===== config.mk =====
export PLATFORM = ihp-sg13g2
export DESIGN_NAME = seq_contador_ctrl
export DESIGN_NICKNAME = d
export VERILOG_FILES = /design/src/rtl/seq_pkg.sv /design/src/rtl/seq_tabla.sv /design/src/rtl/seq_contador_ctrl.sv
export SDC_FILE = /design/constraint.sdc
export NUM_CORES = 1
export LEC_CHECK = 0
export BUFFER_PORTS_ARGS = -buffer_cell sg13g2_buf_2
export CORE_ASPECT_RATIO = 0.6
export CORE_UTILIZATION = 58
export DETAILED_ROUTE_END_ITERATION = 7
export GPL_TIMING_DRIVEN = 0
export PLACE_DENSITY = 0.89
export SLEW_MARGIN = 10
export SYNTH_ARGS = -nofsm -noshare
export SYNTH_HDL_FRONTEND = slang
export SYNTH_SLANG_ARGS = --single-unit

===== constraint.sdc =====
create_clock -name C -period 1.4 [get_ports C]
set_input_delay 0.28 -clock C [delete_from_list [all_inputs] [get_ports C]]
set_output_delay 0.28 -clock C [all_outputs]
set_load 0.005 [all_outputs]

===== src/rtl/seq_pkg.sv =====
// Shared definitions for the sequence counter controller: state encoding,
// default geometry and the derived table index width.
package seq_pkg;

  localparam int unsigned N_ENT_DEF = 8;
  localparam int unsigned W_DEF     = 4;
  localparam int unsigned IW_DEF    = $clog2(N_ENT_DEF);

  typedef enum logic [1:0] {
    IDLE  = 2'd0,
    RUN   = 2'd1,
    PAUSE = 2'd2
  } seq_state_t;

endpackage


===== src/rtl/seq_tabla.sv =====
// Sequence table: N_ENT x W registers, synchronous write, asynchronous read.
// Reset loads each entry with its own index so the default sequence counts up.
module seq_tabla #(
  parameter int unsigned N_ENT = 8,
  parameter int unsigned W     = 4,
  parameter int unsigned IW    = 3
) (
  input  logic          clk,
  input  logic          rst_n,
  input  logic          we,
  input  logic [IW-1:0] wa,
  input  logic [W-1:0]  wd,
  input  logic [IW-1:0] ra,
  output logic [W-1:0]  rd
);

  logic [W-1:0] mem [N_ENT];

  // Table storage: identity load on reset, single-entry write otherwise
  always_ff @(posedge clk or negedge rst_n) begin
    if (!rst_n) begin
      for (int unsigned i = 0; i < N_ENT; i++) begin
        mem[i] <= W'(i);
      end
    end else if (we) begin
      mem[wa] <= wd;
    end
  end

  assign rd = mem[ra];

endmodule


===== src/rtl/seq_contador_ctrl.sv =====
// Table-driven sequence counter with IDLE/RUN/PAUSE control, single-step,
// cyclic or one-shot operation, and write protection while busy.
module seq_contador_ctrl
  import seq_pkg::*;
#(
  parameter int unsigned N_ENT = N_ENT_DEF,
  parameter int unsigned W     = W_DEF
) (
  input  logic                     C,
  input  logic                     RN,
  input  logic                     WE,
  input  logic [$clog2(N_ENT)-1:0] WA,
  input  logic [W-1:0]             WD,
  input  logic [$clog2(N_ENT)-1:0] LEN,
  input  logic                     MODE,
  input  logic                     START,
  input  logic                     STOP,
  input  logic                     STEP,
  output logic [W-1:0]             Q,
  output logic [$clog2(N_ENT)-1:0] IDX,
  output logic                     BUSY,
  output logic                     DONE,
  output logic                     WERR
);

  localparam int unsigned IW = $clog2(N_ENT);

  seq_state_t    state_q, state_d;
  logic [IW-1:0] len_q, len_d;
  logic          mode_q, mode_d;
  logic [IW-1:0] idx_d;
  logic [W-1:0]  q_d;
  logic          done_d, werr_d;
  logic          advance;

  logic          last;
  logic [IW-1:0] nxt_idx;
  logic [IW-1:0] rd_addr;
  logic [W-1:0]  rd_data;
  logic          tbl_we;

  // The single read port always looks at the entry the next move would land
  // on (0 when starting), so Q can load it on the same edge.
  assign last    = (IDX == len_q);
  assign nxt_idx = last ? '0 : IDX + IW'(1);
  assign rd_addr = (state_q == IDLE) ? '0 : nxt_idx;
  assign tbl_we  = WE && (state_q == IDLE);
  assign BUSY    = (state_q != IDLE);

  seq_tabla #(
    .N_ENT (N_ENT),
    .W     (W),
    .IW    (IW)
  ) u_tabla (
    .clk   (C),
    .rst_n (RN),
    .we    (tbl_we),
    .wa    (WA),
    .wd    (WD),
    .ra    (rd_addr),
    .rd    (rd_data)
  );

  // Next-state, next-output and latched-configuration logic
  always_comb begin
    state_d = state_q;
    len_d   = len_q;
    mode_d  = mode_q;
    idx_d   = IDX;
    q_d     = Q;
    done_d  = 1'b0;
    werr_d  = WE && (state_q != IDLE);
    advance = 1'b0;

    case (state_q)
      IDLE: begin
        if (START && !STOP) begin
          len_d   = LEN;
          mode_d  = MODE;
          idx_d   = '0;
          q_d     = rd_data;
          state_d = RUN;
        end
      end
      RUN: begin
        if (STOP) state_d = PAUSE;
        else      advance = 1'b1;
      end
      PAUSE: begin
        if (STOP)       state_d = IDLE;
        else if (START) state_d = RUN;
        else if (STEP)  advance = 1'b1;
      end
      default: state_d = IDLE;
    endcase

    // Shared advance rule for RUN and PAUSE single-step; a one-shot end
    // holds Q/IDX and leaves to IDLE from either state.
    if (advance) begin
      if (last && mode_q) begin
        state_d = IDLE;
        done_d  = 1'b1;
      end else begin
        idx_d = nxt_idx;
        q_d   = rd_data;
      end
    end
  end

  // State, outputs and latched configuration registers
  always_ff @(posedge C or negedge RN) begin
    if (!RN) begin
      state_q <= IDLE;
      len_q   <= '0;
      mode_q  <= 1'b0;
      IDX     <= '0;
      Q       <= '0;
      DONE    <= 1'b0;
      WERR    <= 1'b0;
    end else begin
      state_q <= state_d;
      len_q   <= len_d;
      mode_q  <= mode_d;
      IDX     <= idx_d;
      Q       <= q_d;
      DONE    <= done_d;
      WERR    <= werr_d;
    end
  end

endmodule


# [After elaboration in Yosys (flattened, before gate mapping)]
# Index checks and enable logic that the tools add are counted.
# W data, S select, Z words.
[classes] addsub=1 mul=0 div_mod_pow=0 order_cmp=3 n_eq_ne=3 shift=0 n_mux=30 bitwise=2 reduce_logical=9
[op_table] op="$bwmux W32" n=1
[op_table] op="$mux W4" n=7
[op_table] op="$mux W3" n=6
[op_table] op="$bmux W4 S3" n=1
[op_table] op="$demux W4 S3" n=1
[op_table] op="$mux W2" n=6
[op_table] op="$ge A4 B4 Y1 const B" n=2
[op_table] op="$not A3 Y4" n=2
[op_table] op="$mux W1" n=6
[op_table] op="$pmux W2 S3" n=1
[op_table] op="$logic_and A1 B1 Y1" n=5
[op_table] op="$lt A4 B1 Y1 const B" n=1
[op_table] op="$add A3 B1 Y3 const B" n=1
[op_table] op="$eq A3 B3 Y1" n=1
[op_table] op="$eq A2 B1 Y1 const B" n=1
[op_table] op="$eq A2 B2 Y1 const B" n=1
[op_table] op="$logic_not A2 Y1" n=1
[op_table] op="$pmux W1 S2" n=1
[op_table] op="$reduce_and A2 Y1" n=1
[op_table] op="$reduce_bool A2 Y1" n=1
[op_table] op="$logic_not A1 Y1" n=1
[word_totals] register_bits=47 latchBits=0 ramBits=0 rom_bits=0 input_bits=17 out_inout_bits=10 elab_cells=63 n_memories=0

# [Depth between registers and ports, before layout]
# Gate-level depths: netlist (run 1).
[depth] ltp_word=11 depth_mapped=8 ltp_nobuf=6

# [Hierarchy]
# From an unflattened synthesis (run 1), not the netlist that was laid out.
[hier_totals] hier_cells=182 area_unflattened_um2=4120.5
[by_module_without_submodules] module="seq_tabla" n_inst=1 cells_each=109 area_each_um2=2743.4 seq_area_each_um2=1567.6
[by_module_without_submodules] module="seq_contador_ctrl" n_inst=1 cells_each=73 area_each_um2=1377.1 seq_area_each_um2=734.8

# [Least setup slack after synthesis (run 1)]
# Ideal clock, no wire load.
[synth_timing] kind="register -> register" startpoint="reg IDX[0]" endpoint="reg Q[2]" setup_ps=138 t_arrival_ps=1143 required_ps=1262 setup_slack_ps=119 stages_incl_launch_ff=8 path_buffers=1 period_less_slack_ps=1281 cell_sequence="dfrbpq_1 > buf_16 > a21o_1 > o21ai_1 > nor3_2 > and2_1 > mux2_1 > a221oi_1"
[synth_between] elab_chain_cells=11 elab_cells_between_ends=13 classes_between="add/sub: 1; eq/ne: 1; mux: 9; bitwise: 1; reduce/logical: 1"
[synth_rtl] element="from (decl)" line="seq_contador_ctrl.sv:20" rtl="output logic [$clog2(N_ENT)-1:0] IDX,"
[synth_rtl] element="from (signal assigned)" line="seq_contador_ctrl.sv:124" rtl="IDX <= idx_d;"
[synth_rtl] element="$add A3 B1 Y3 or $eq A3 B3 Y1 (tied branches)" line="seq_contador_ctrl.sv:45, seq_contador_ctrl.sv:44"
[synth_rtl] element="$mux W3" line="seq_contador_ctrl.sv:45" rtl="assign nxt_idx = last ? '0 : IDX + IW'(1);"
[synth_rtl] element="$mux W3" line="seq_contador_ctrl.sv:46" rtl="assign rd_addr = (state_q == IDLE) ? '0 : nxt_idx;"
[synth_rtl] element="$not A3 Y4 (not written as such)" line="seq_tabla.sv:30" rtl="assign rd = mem[ra];"
[synth_rtl] element="$bmux W4 S3" line="seq_tabla.sv:30"
[synth_rtl] element="$mux W4 (not written as such) (2 in a row)" line="seq_tabla.sv:30"
[synth_rtl] element="$mux W4" line="seq_contador_ctrl.sv:77" rtl="if (START && !STOP) begin"
[synth_rtl] element="$mux W4" line="seq_contador_ctrl.sv:75" rtl="case (state_q)"
[synth_rtl] element="$mux W4" line="seq_contador_ctrl.sv:100" rtl="if (last && mode_q) begin"
[synth_rtl] element="$mux W4 *" line="seq_contador_ctrl.sv:99" rtl="if (advance) begin"
[synth_rtl] element="to (signal assigned)" line="seq_contador_ctrl.sv:125" rtl="Q <= q_d;"
[synth_rtl] element="to (decl)" line="seq_contador_ctrl.sv:19" rtl="output logic [W-1:0] Q,"
# Mark *: on every way between the ends. The rest lies on a longest branch, timed or not. The select of a mux whose other input is x is not followed.
# A chain may end at the register's enable or synchronous reset.

# [Worst setup path after layout (run 1)]
[layout_timing] startpoint="reg IDX[0]" endpoint="reg Q[1]"
# The elaborated chain is that of the path after synthesis.

==> impl_metrics.env, run 1 <==
export IMPL_areaGrowthSynthToFinish_pct=16.6
export IMPL_ys_seq_elements=47
export IMPL_final_nets=332
export IMPL_rr_worst_depth=8
export IMPL_fin_tns_setup_ps=0
export IMPL_hold_buffers=0
export IMPL_drive_above_1_share_pct=23.6
export IMPL_tap_cells=0
export IMPL_clock_path_buffers=2
export IMPL_ys_seq_area_share_pct=51.7
export IMPL_ios=27
export IMPL_cts_num_sinks=47
export IMPL_synth_area_leaders="dfrbpq_1 (52%), mux2_1 (13%), o21ai_1 (4.1%)"
export IMPL_wl_metal4_um=486
export IMPL_finClkSkew_ps=7.68
export IMPL_synth_cells=244
export IMPL_critPathCaptureType="register"
export IMPL_reg2reg_from="IDX[0]"
export IMPL_slew_headroom_pct=85.8
export IMPL_hold_viol=0
export IMPL_crit_buf_inv=2
export IMPL_synth_top_area_share_pct=51.7
export IMPL_fp_row_count=17
export IMPL_min_path_type="in -> reg"
export IMPL_cp_max_fo=7
export IMPL_max_cap_violations=0
export IMPL_start_util_pct=61.4
export IMPL_diodes=0
export IMPL_ys_warnings_count=1
export IMPL_final_max_slew_viol_count=0
export IMPL_overflow=0
export IMPL_hpwl_mm=6.55
export IMPL_die_w_um=148
export IMPL_cts_tree="done"
export IMPL_drv_fanout=0
export IMPL_r2r_end="Q[1]"
export IMPL_grt_max_degree=9
export IMPL_synth_area_um2=4450
export IMPL_finalCritPeriodShare_pct=97.9
export IMPL_portBuffers=26
export IMPL_grt_usage_pct=8.07
export IMPL_cts_root_buffer="buf_4"
export IMPL_nFillCells=341
export IMPL_min_path_cells=2
export IMPL_wl_per_cell_um=28.3
export IMPL_critical_path_top_delay_family="compound AO/OA/AOI/OAI gates"
export IMPL_power_density_nw_per_um2=781
export IMPL_wl_metal2_mm=4.15
export IMPL_grt_pass1_wl_mm=13.6
export IMPL_die_h_um=103
export IMPL_num_vias=2085
export IMPL_synth_flop_cell="dfrbpq_1"
export IMPL_via_per_inst=6.64
export IMPL_first_pass_iters=4
export IMPL_wl_metal3_mm=4.21
export IMPL_drt_iter0_drc=152
export IMPL_cpPeakStageDelay_ps=220
export IMPL_synthTopCellsByCount="dfrbpq_1 (47), mux2_1 (31), o21ai_1 (20)"
export IMPL_ir_worst_vdd_uv=13200
export IMPL_holdPathEnd="len_q[2]"
export IMPL_grt_pass1_vias=2038
export IMPL_criticalPathCategory="reg -> reg"
export IMPL_drt_antenna_violating_nets=0
export IMPL_start_kind="register"
export IMPL_max_freq_ghz=0.729
export IMPL_hold_start="LEN[2]"
export IMPL_path_clk_slew_ps=50
export IMPL_layout_min_cycle_time_ps=1370
export IMPL_crit_required_ps=1480
export IMPL_dieArea_um2=15200
export IMPL_antenna_found_initial=0
export IMPL_cts_buffers=9
export IMPL_power_mw=4.06
export IMPL_cp_cell_sequence="buf_16 > a21o_1 > o21ai_1 > nor3_2 > buf_2 > and2_2 > mux2_1 > a221oi_1"
export IMPL_slowest_stage="dfrbpq_2"
export IMPL_routed_wl_mm=8.89
export IMPL_rsz0062_at_grt="true"
export IMPL_reg2reg_slack_ps=30
export IMPL_clock_latency_ps=230
export IMPL_setup_violations=0
export IMPL_post_synth_top_count_cell="dfrbpq_1"
export IMPL_drc=0
export IMPL_place_inst=283
export IMPL_core_region_area_um2=7250
export IMPL_top_layer="Metal5"
export IMPL_arrival_ps=1450
export IMPL_synth_distinct_cells=33
export IMPL_place_congestion=0.508
export IMPL_synth_nets=261
export IMPL_syn_area_per_cell_um2=18.2
export IMPL_leakage_nw=160
export IMPL_synth_area_leader_cell="dfrbpq_1"
export IMPL_final_cells=314
export IMPL_htree_levels=3
export IMPL_outcome="finished clean"
export IMPL_tightest_slew_ps=357
==> what timing repair did <==
item	CTS	global route
pin swaps	6	13
setup buffers	7	15
resized for setup	14	14
setup endpoints to repair	11	5
==> state kept, by name (all words and copies together), names as in the netlist <==
signal,cells
WERR,1
IDX,3
DONE,1
u_tabla.mem,32
len_q,3
state_q,2
Q,4
mode_q,1
==> area by class of cell <==
cell class / count / area [um^2] / area share (%)
repair buffers: 61 / 586 / 11.3
inverters: 17 / 94.3 / 1.82
plain buffers: 9 / 87.1 / 1.68
clock buffers: 9 / 131 / 2.52
clock inverters: 1 / 5.44 / 0.105
flip-flops and latches: 47 / 2310 / 44.5
multi-input cells: 170 / 1980 / 38.1
==> report_power, final <==
group	switching (mW)	internal [mW]	total [mW]
Sequential	0.186	2.32	2.51
Clock	0.287	0.238	0.525
Combinational	0.493	0.529	1.02
==> placed cells by master, fill, tap and decap left out <==
cell type,n
mux2_1,31
and2_2,1
nand2b_2,1
nand4_1,6
buf_16,1
a221oi_1,7
xor2_1,3
a21o_1,1
nor2_1,13
dfrbpq_2,6
buf_2,35
buf_4,11
nand2b_1,3
nor3_1,4
buf_8,3
or2_1,3
and2_1,7
nand3_1,7
nand2_2,4
xnor2_1,1
nand2_1,17
a21oi_1,14
o21ai_1,20
and3_1,2
nor2_2,1
a21oi_2,2
inv_1,17
inv_2,1
buf_1,29
and4_1,1
dfrbpq_1,41
or3_1,2
nor3_2,6
nor4_1,5
nand3b_1,2
nor4_2,2
nor2b_1,4
==> metrics by stage <==
stage	setup WS (ps)	hold WS (ps)	util [%]	area, um^2
floorplan	119	260	-	4450
global placement	-5.94	271	64.7	4690
detailed placement	-341	280	66.0	4780
CTS	16.8	224	69.4	5030
global route	-58.6	210	71.6	5190
finish	28.9	233	71.6	5190
==> worst max path at each step <==
stage                start  cells after the start    to  slack (ps)
floorplan           IDX[0]                      7  Q[2]         120
global placement    IDX[1]                      6  Q[1]          -6
detailed placement  IDX[0]                      9  Q[1]        -340
CTS                 IDX[1]                      7  Q[1]          20
global route        IDX[1]                      8  Q[3]         -60
finish              IDX[0]                      8  Q[1]          30
==> routing by layer <==
layer | track usage, % | up-vias
Metal1 | - | 1036
Metal2 | 18.6 | 948
Metal3 | 14.0 | 96
Metal5 | 0 | -
Metal4 | 0.151 | 5
==> cell families after synthesis <==
kind of cell	count (synthesis)	synth area share [%]
mux	31	12.6
xor+xnor	4	1.30
compound gates	44	9.90
simple gates	91	19.4
flops	47	51.7
buf+inv	27	5.09
Power figures use the tool's default switching activity.
==> run 2: changes to the inputs <==
- CORE_ASPECT_RATIO: 0.6 -> not set
- CORE_UTILIZATION: 58 -> 57
- PLACE_DENSITY: 0.89 -> 0.88
- SETUP_SLACK_MARGIN: not set -> 0.5
- SYNTH_HIERARCHICAL: not set -> 1
==> run 2 against run 1 <==
The flow now finishes with violations (negative setup slack). Clock skew down 2.8 ps. Critical path type unchanged. Combinational power shrank 5%. Count of clock-buffer cells in the layout is 5 higher. Non-clock buffer count fell by 8. Highest routed layer is now Metal4. Critical path depth up 1. Register-to-register slack lost 90 ps. Flip-flop and latch count is the same. Critical endpoint is now Q[3]. Global-route usage down 1.3 points. Clock power increased by 6.7%. Sequential share of layout area grew 1.8 points. Cell count fell by 19%. Worst hold slack lost 30 ps.
==> impl_metrics.env, run 2 <==
export IMPL_outcome="complete, but fails checks"
export IMPL_violations="negative setup slack"
export IMPL_p_seq_share_pct=61.9
export IMPL_path_clk_slew_ps=40
export IMPL_synth_area_um2=4120
export IMPL_fin_ws_ps=-63.3
export IMPL_num_vias=1553
export IMPL_synth_top_area_share_pct=55.9
export IMPL_drc=0
export IMPL_max_cap_violations=0
export IMPL_hpwl_mm=4.67
export IMPL_critPathCaptureType="register"
export IMPL_leakage_nw=168
export IMPL_cpPeakStageDelay_ps=220
export IMPL_finClkSkew_ps=4.87
export IMPL_drt_iter0_drc=71
export IMPL_synthTopCellsByCount="dfrbpq_1 (47), mux2_1 (41), inv_1 (14)"
export IMPL_via_per_inst=6.11
export IMPL_synth_flop_cell="dfrbpq_1"
export IMPL_power_mw=4.01
export IMPL_power_frac_clock_pct=14.0
export IMPL_criticalPathCategory="reg -> reg"
export IMPL_start_util_pct=58.7
export IMPL_placed_cell_area_um2=4460
export IMPL_grt_pass1_wl_mm=10.5
export IMPL_synth_cells=182
export IMPL_p_comb_share_pct=24.1
export IMPL_seq_area_um2=2310
export IMPL_slew_headroom_pct=90.2
export IMPL_cts_num_sinks=47
export IMPL_fin_tns_setup_ps=-206
export IMPL_whs_ps=203
export IMPL_slowest_stage="mux4_1"
export IMPL_p_int_mw=3.22
export IMPL_diodes=0
export IMPL_ir_worst_vdd_uv=6890
export IMPL_dieArea_um2=14400
export IMPL_switching_share_pct=19.8
export IMPL_start_kind="register"
export IMPL_dp_worst_setup_slack_ps=-512
export IMPL_cts_tree="done"
export IMPL_grt_pass1_vias=1655
export IMPL_reg2reg_from="IDX[0]"
export IMPL_hold_viol=0
export IMPL_utilization_pct=71.0
export IMPL_portBuffers=26
export IMPL_layout_min_cycle_time_ps=1460
export IMPL_place_congestion=0.485
export IMPL_hold_buffers=0
export IMPL_final_nets=267
export IMPL_wl_metal3_mm=2.86
export IMPL_fp_row_count=22
export IMPL_hold_start="WE"
export IMPL_wl_per_cell_um=26.0
export IMPL_clock_path_buffers=2
export IMPL_arrival_ps=1580
export IMPL_htree_levels=3
export IMPL_drv_fanout=0
export IMPL_min_path_type="in -> reg"
export IMPL_drt_antenna_violating_nets=0
export IMPL_power_density_nw_per_um2=804
export IMPL_synth_nets=199
export IMPL_finalCritPeriodShare_pct=105
export IMPL_clock_latency_ps=230
export IMPL_die_w_um=120
export IMPL_place_inst=216
export IMPL_ys_seq_area_share_pct=55.9
export IMPL_layout_commonest_cell="dfrbpq_1"
export IMPL_core_region_area_um2=7030
export IMPL_rsz0062_at_grt="true"
export IMPL_grt_max_degree=9
export IMPL_first_pass_iters=4
export IMPL_crit_required_ps=1520
export IMPL_final_max_slew_viol_count=0
export IMPL_setup_violations=4
export IMPL_cp_cell_sequence="buf_8 > xor2_1 > nor4_2 > nor4_2 > buf_4 > buf_16 > mux4_1 > mux2_1 > mux2_1"
export IMPL_synth_area_leaders="dfrbpq_1 (56%), mux2_1 (18%), mux4_1 (6.5%)"
export IMPL_cts_buffers=9
export IMPL_ios=27
export IMPL_cp_max_fo=7
export IMPL_grt_usage_pct=6.77
export IMPL_drive_above_1_share_pct=31.9
export IMPL_overflow=0
export IMPL_tap_cells=0
export IMPL_nFillCells=288
export IMPL_wl_metal2_mm=3.59
export IMPL_switching_power_mw=0.793
export IMPL_biggestRegsByFlops="u_tabla/mem: 32 flops, Q: 4 flops"
export IMPL_final_cells=254
export IMPL_final_cell_area_um2=4990
export IMPL_tightest_slew_ps=245
export IMPL_ys_warnings_count=4
export IMPL_synth_area_leader_cell="dfrbpq_1"
export IMPL_multi_input_comb_area_um2=1760
export IMPL_antenna_found_initial=0
export IMPL_mostFrequentLayoutCells="dfrbpq_1 (42), mux2_1 (41), buf_2 (34), buf_1 (24), inv_1 (14)"
export IMPL_ys_seq_elements=47
export IMPL_die_h_um=120
export IMPL_synth_distinct_cells=28
export IMPL_largest_reg_flops=32
export IMPL_cp_startpoint="IDX[0]"
export IMPL_regMostFlops="u_tabla/mem"
export IMPL_syn_area_per_cell_um2=22.6
export IMPL_areaGrowthSynthToFinish_pct=21.0
export IMPL_post_synth_top_count_cell="dfrbpq_1"
export IMPL_cts_root_buffer="buf_4"
export IMPL_wl_metal4_um=150
export IMPL_max_freq_ghz=0.683
export IMPL_routed_wl_mm=6.61
run 2: changes by cell type after synthesis, moves of 7 or more:
| cell | before | now |
|---|---|---|
| a21oi_1 | 16 | 7 |
| mux2_1 | 31 | 41 |
| o21ai_1 | 20 | 5 |
| nand2_1 | 19 | 8 |
| nor2b_1 | 4 | 11 |
| nor2_1 | 13 | 5 |
| mux4_1 | 0 | 7 |
| a221oi_1 | 7 | 0 |
| nand3_1 | 7 | 0 |
run 2: repair_timing:
item / CTS / global route
pin swaps: 10 / 9
setup buffers: 18 / 5
endpoints found under the setup margin: 43 / 47
endpoints found under the hold margin: 0 / 0
resized for setup: 21 / 11
run 2: logic make-up after synthesis:
family,Yosys count,share of synthesized area [%]
compound gates,16,3.87
xor+xnor,4,1.41
buf+inv,20,3.43
flops,47,55.9
mux,48,24.5
simple gates,47,10.9
run 2: final cells by class:
cell class                 instances  area share (%)
buffer                             5            2.00
clock buffer                      14            3.35
clock inverter                     1           0.109
inverter                          15            1.71
multi-input combinational        115            35.2
sequential                        47            46.3
timing repair buffer              57            11.3
run 2: metal layers:
| layer | GRT usage (%) | share of wire, % | vias up |
|---|---|---|---|
| Metal5 | 0 | 0 | - |
| Metal4 | 0 | 2.3 | 0 |
| Metal3 | 10.1 | 43 | 26 |
| Metal2 | 18.0 | 54 | 705 |
| Metal1 | - | - | 822 |
run 2: worst max-delay path: cells and delay by family, from the launching register on:
| family | cells | cell delay (ps) |
|---|---|---|
| simple gates | 2 | 230 |
| buf+inv | 3 | 310 |
| xor+xnor | 1 | 150 |
| mux | 3 | 460 |
| flops | 1 | 200 |
run 2: path summary, 6_finish.rpt:
| path | to | slack, ps | depth (start not counted) |
|---|---|---|---|
| worst min-delay path | WERR | 200 | 2 |
| worst max-delay path | Q[3] | -60 | 9 |
| min in group asynchronous | u_tabla/mem[1] | 340 | 2 |
| worst max register to register | Q[3] | -60 | 9 |
| max in group asynchronous | u_tabla/mem[7] | 620 | 3 |
| worst min register to register | u_tabla/mem[2] | 290 | 2 |
run 2: power groups by stage:
stage	Clock (mW)	Sequential (mW)	Combinational (mW)
6_report	0.560	2.48	0.968
5_1_grt	0.626	2.52	1.05
4_1_cts	0.579	2.48	0.919
3_5_place_dp	0	2.50	0.843
3_3_place_gp	0	2.49	0.809
2_1_floorplan	0	2.45	0.634
==> run 3: changes to the inputs <==
- CORE_UTILIZATION: 57 -> 52
- PLACE_DENSITY: 0.88 -> 0.85
- clock period: 1.4 -> 1.2 ns (I/O delays scaled with it)
==> run 3 against run 2 <==
The run still ends with negative setup slack unresolved. Combinational power grew 29%. Critical path type unchanged. Clock skew shrank 1.0 ps. Highest routed layer unchanged. Die area grew 6.8%. Fmax shrank 0.39%. Cell count grew 1.6%. Count of clock-buffer cells in the layout is the same. Critical endpoint unchanged. Power grew 20%. Sequential power grew 16%. Worst hold slack lost 39 ps. Global-route usage shrank 0.21 points. Largest power group unchanged. Critical path depth shrank 1.
==> impl_metrics.env, run 3 (synthesis results as in run 2) <==
export IMPL_multi_input_comb_area_um2=1770
export IMPL_seq_area_um2=2310
export IMPL_finClkSkew_ps=3.84
export IMPL_whs_ps=164
export IMPL_diodes=0
export IMPL_rr_worst_depth=8
export IMPL_drv_fanout=0
export IMPL_clock_path_buffers=2
export IMPL_biggestRegsByFlops="u_tabla/mem: 32 flops, Q: 4 flops"
export IMPL_final_max_slew_viol_count=0
export IMPL_outcome="complete, but fails checks"
export IMPL_layout_min_cycle_time_ps=1470
export IMPL_power_mw=4.80
export IMPL_regMostFlops="u_tabla/mem"
export IMPL_hold_start="WE"
export IMPL_power_density_nw_per_um2=934
export IMPL_portBuffers=26
export IMPL_die_w_um=124
export IMPL_start_util_pct=53.7
export IMPL_violations="negative setup slack"
export IMPL_ir_worst_vdd_uv=3490
export IMPL_crit_required_ps=1310
export IMPL_fin_tns_setup_ps=-1060
export IMPL_core_region_area_um2=7680
export IMPL_placed_cell_area_um2=4470
export IMPL_wl_per_cell_um=27.1
export IMPL_tightest_slew_ps=180
export IMPL_via_per_inst=6.07
export IMPL_final_nets=271
export IMPL_drt_iter0_drc=66
export IMPL_cts_root_buffer="buf_4"
export IMPL_num_vias=1567
export IMPL_routed_wl_mm=6.99
export IMPL_cts_tree="done"
export IMPL_reg2reg_from="IDX[0]"
export IMPL_overflow=0
export IMPL_largest_reg_flops=32
export IMPL_grt_usage_pct=6.56
export IMPL_dieArea_um2=15400
export IMPL_tap_cells=0
export IMPL_place_congestion=0.460
export IMPL_layout_commonest_cell="dfrbpq_1"
export IMPL_grt_pass1_wl_mm=10.9
export IMPL_drc=0
export IMPL_max_freq_ghz=0.681
export IMPL_nFillCells=326
export IMPL_htree_levels=3
export IMPL_clock_latency_ps=230
export IMPL_grt_max_degree=9
export IMPL_place_inst=216
export IMPL_antenna_found_initial=0
export IMPL_final_cell_area_um2=5130
export IMPL_arrival_ps=1580
export IMPL_drt_antenna_violating_nets=0
export IMPL_hpwl_mm=4.85
export IMPL_drive_above_1_share_pct=34.5
export IMPL_cts_num_sinks=47
export IMPL_ios=27
export IMPL_final_cells=258
export IMPL_critPathCaptureType="register"
export IMPL_cts_buffers=9
export IMPL_fp_row_count=23
export IMPL_finalCritPeriodShare_pct=122
export IMPL_path_clk_slew_ps=50
export IMPL_rsz0062_at_grt="true"
export IMPL_die_h_um=124
export IMPL_cp_max_fo=5
export IMPL_hold_viol=0
export IMPL_areaGrowthSynthToFinish_pct=24.6
export IMPL_max_cap_violations=0
export IMPL_reg2reg_slack_ps=-270
export IMPL_min_path_type="in -> reg"
export IMPL_min_path_cells=2
export IMPL_first_pass_iters=4
export IMPL_mostFrequentLayoutCells="dfrbpq_1 (42), mux2_1 (41), buf_2 (32), buf_1 (22)"
export IMPL_holdPathEnd="WERR"
export IMPL_criticalPathCategory="reg -> reg"
export IMPL_fin_ws_ps=-269
export IMPL_grt_pass1_vias=1640
export IMPL_slew_headroom_pct=92.8
export IMPL_setup_violations=5
export IMPL_start_kind="register"
export IMPL_r2r_end="Q[3]"
export IMPL_leakage_nw=204
-- run 3: cell count changes in the layout (fill, tap and decap cells not counted), moves of 2 or more --
| cell | previous run | this run |
|---|---|---|
| buf_1 | 24 | 22 |
| buf_8 | 6 | 11 |
| buf_4 | 11 | 14 |
| buf_2 | 34 | 32 |
-- run 3: layout make-up --
class | instances | share of cell area, %
plain buffers | 5 | 1.94
repair buffers | 61 | 13.5
clock buffers | 14 | 3.25
multi-input cells | 115 | 34.6
clock inverters | 1 | 0.106
inverters | 15 | 1.66
flip-flops and latches | 47 | 45.0
-- run 3: worst max-delay path, cell delays in order (launching register included) --
cell and delay, ps:
dfrbpq_2 200, buf_8 70, xor2_1 170, nor4_2 80, nor4_2 160, buf_1 180
mux4_1 270, mux2_1 120, mux2_1 110
-- run 3: through the flow --
step                      util [%]  setup WS (ps)
final                         66.9           -269
after global routing          66.9           -355
after CTS                     65.9           -306
after detailed placement      58.2           -726
after global placement        57.4           -466
after floorplan                  -           -291
-- run 3: repair_timing --
item / in CTS / in global routing
resized for setup: 34 / 6
pin swaps: 12 / 8
setup buffers: 21 / 6
endpoints found under the setup margin: 87 / 56
endpoints found under the hold margin: 0 / 0
hold buffers: 0 / 0
-- run 3: routing by layer --
metal / vias up / share of wire, % / routed length, um / track usage (%)
Metal3: 30 / 40 / 2830 / 9.19
Metal4: 0 / 2.7 / 189 / 0
Metal5: - / 0 / 0 / 0
Metal2: 699 / 57 / 3980 / 18.2
Metal1: 838 / - / - / -
-- run 3: worst max-delay path by stage --
stage                      end  depth (start not counted)     start
final                     Q[3]                          8    IDX[0]
after global routing      Q[1]                          9  len_q[1]
after CTS                 Q[3]                          9    IDX[0]
after detailed placement  Q[3]                         10    IDX[0]
after global placement    Q[3]                          9    IDX[0]
after floorplan           Q[1]                          8    IDX[0]
-- run 3: power by group --
part	internal (mW)	switching, mW	total [mW]
Sequential	2.71	0.169	2.88
Combinational	0.790	0.459	1.25
Clock	0.325	0.343	0.668
Total	3.83	0.971	4.80
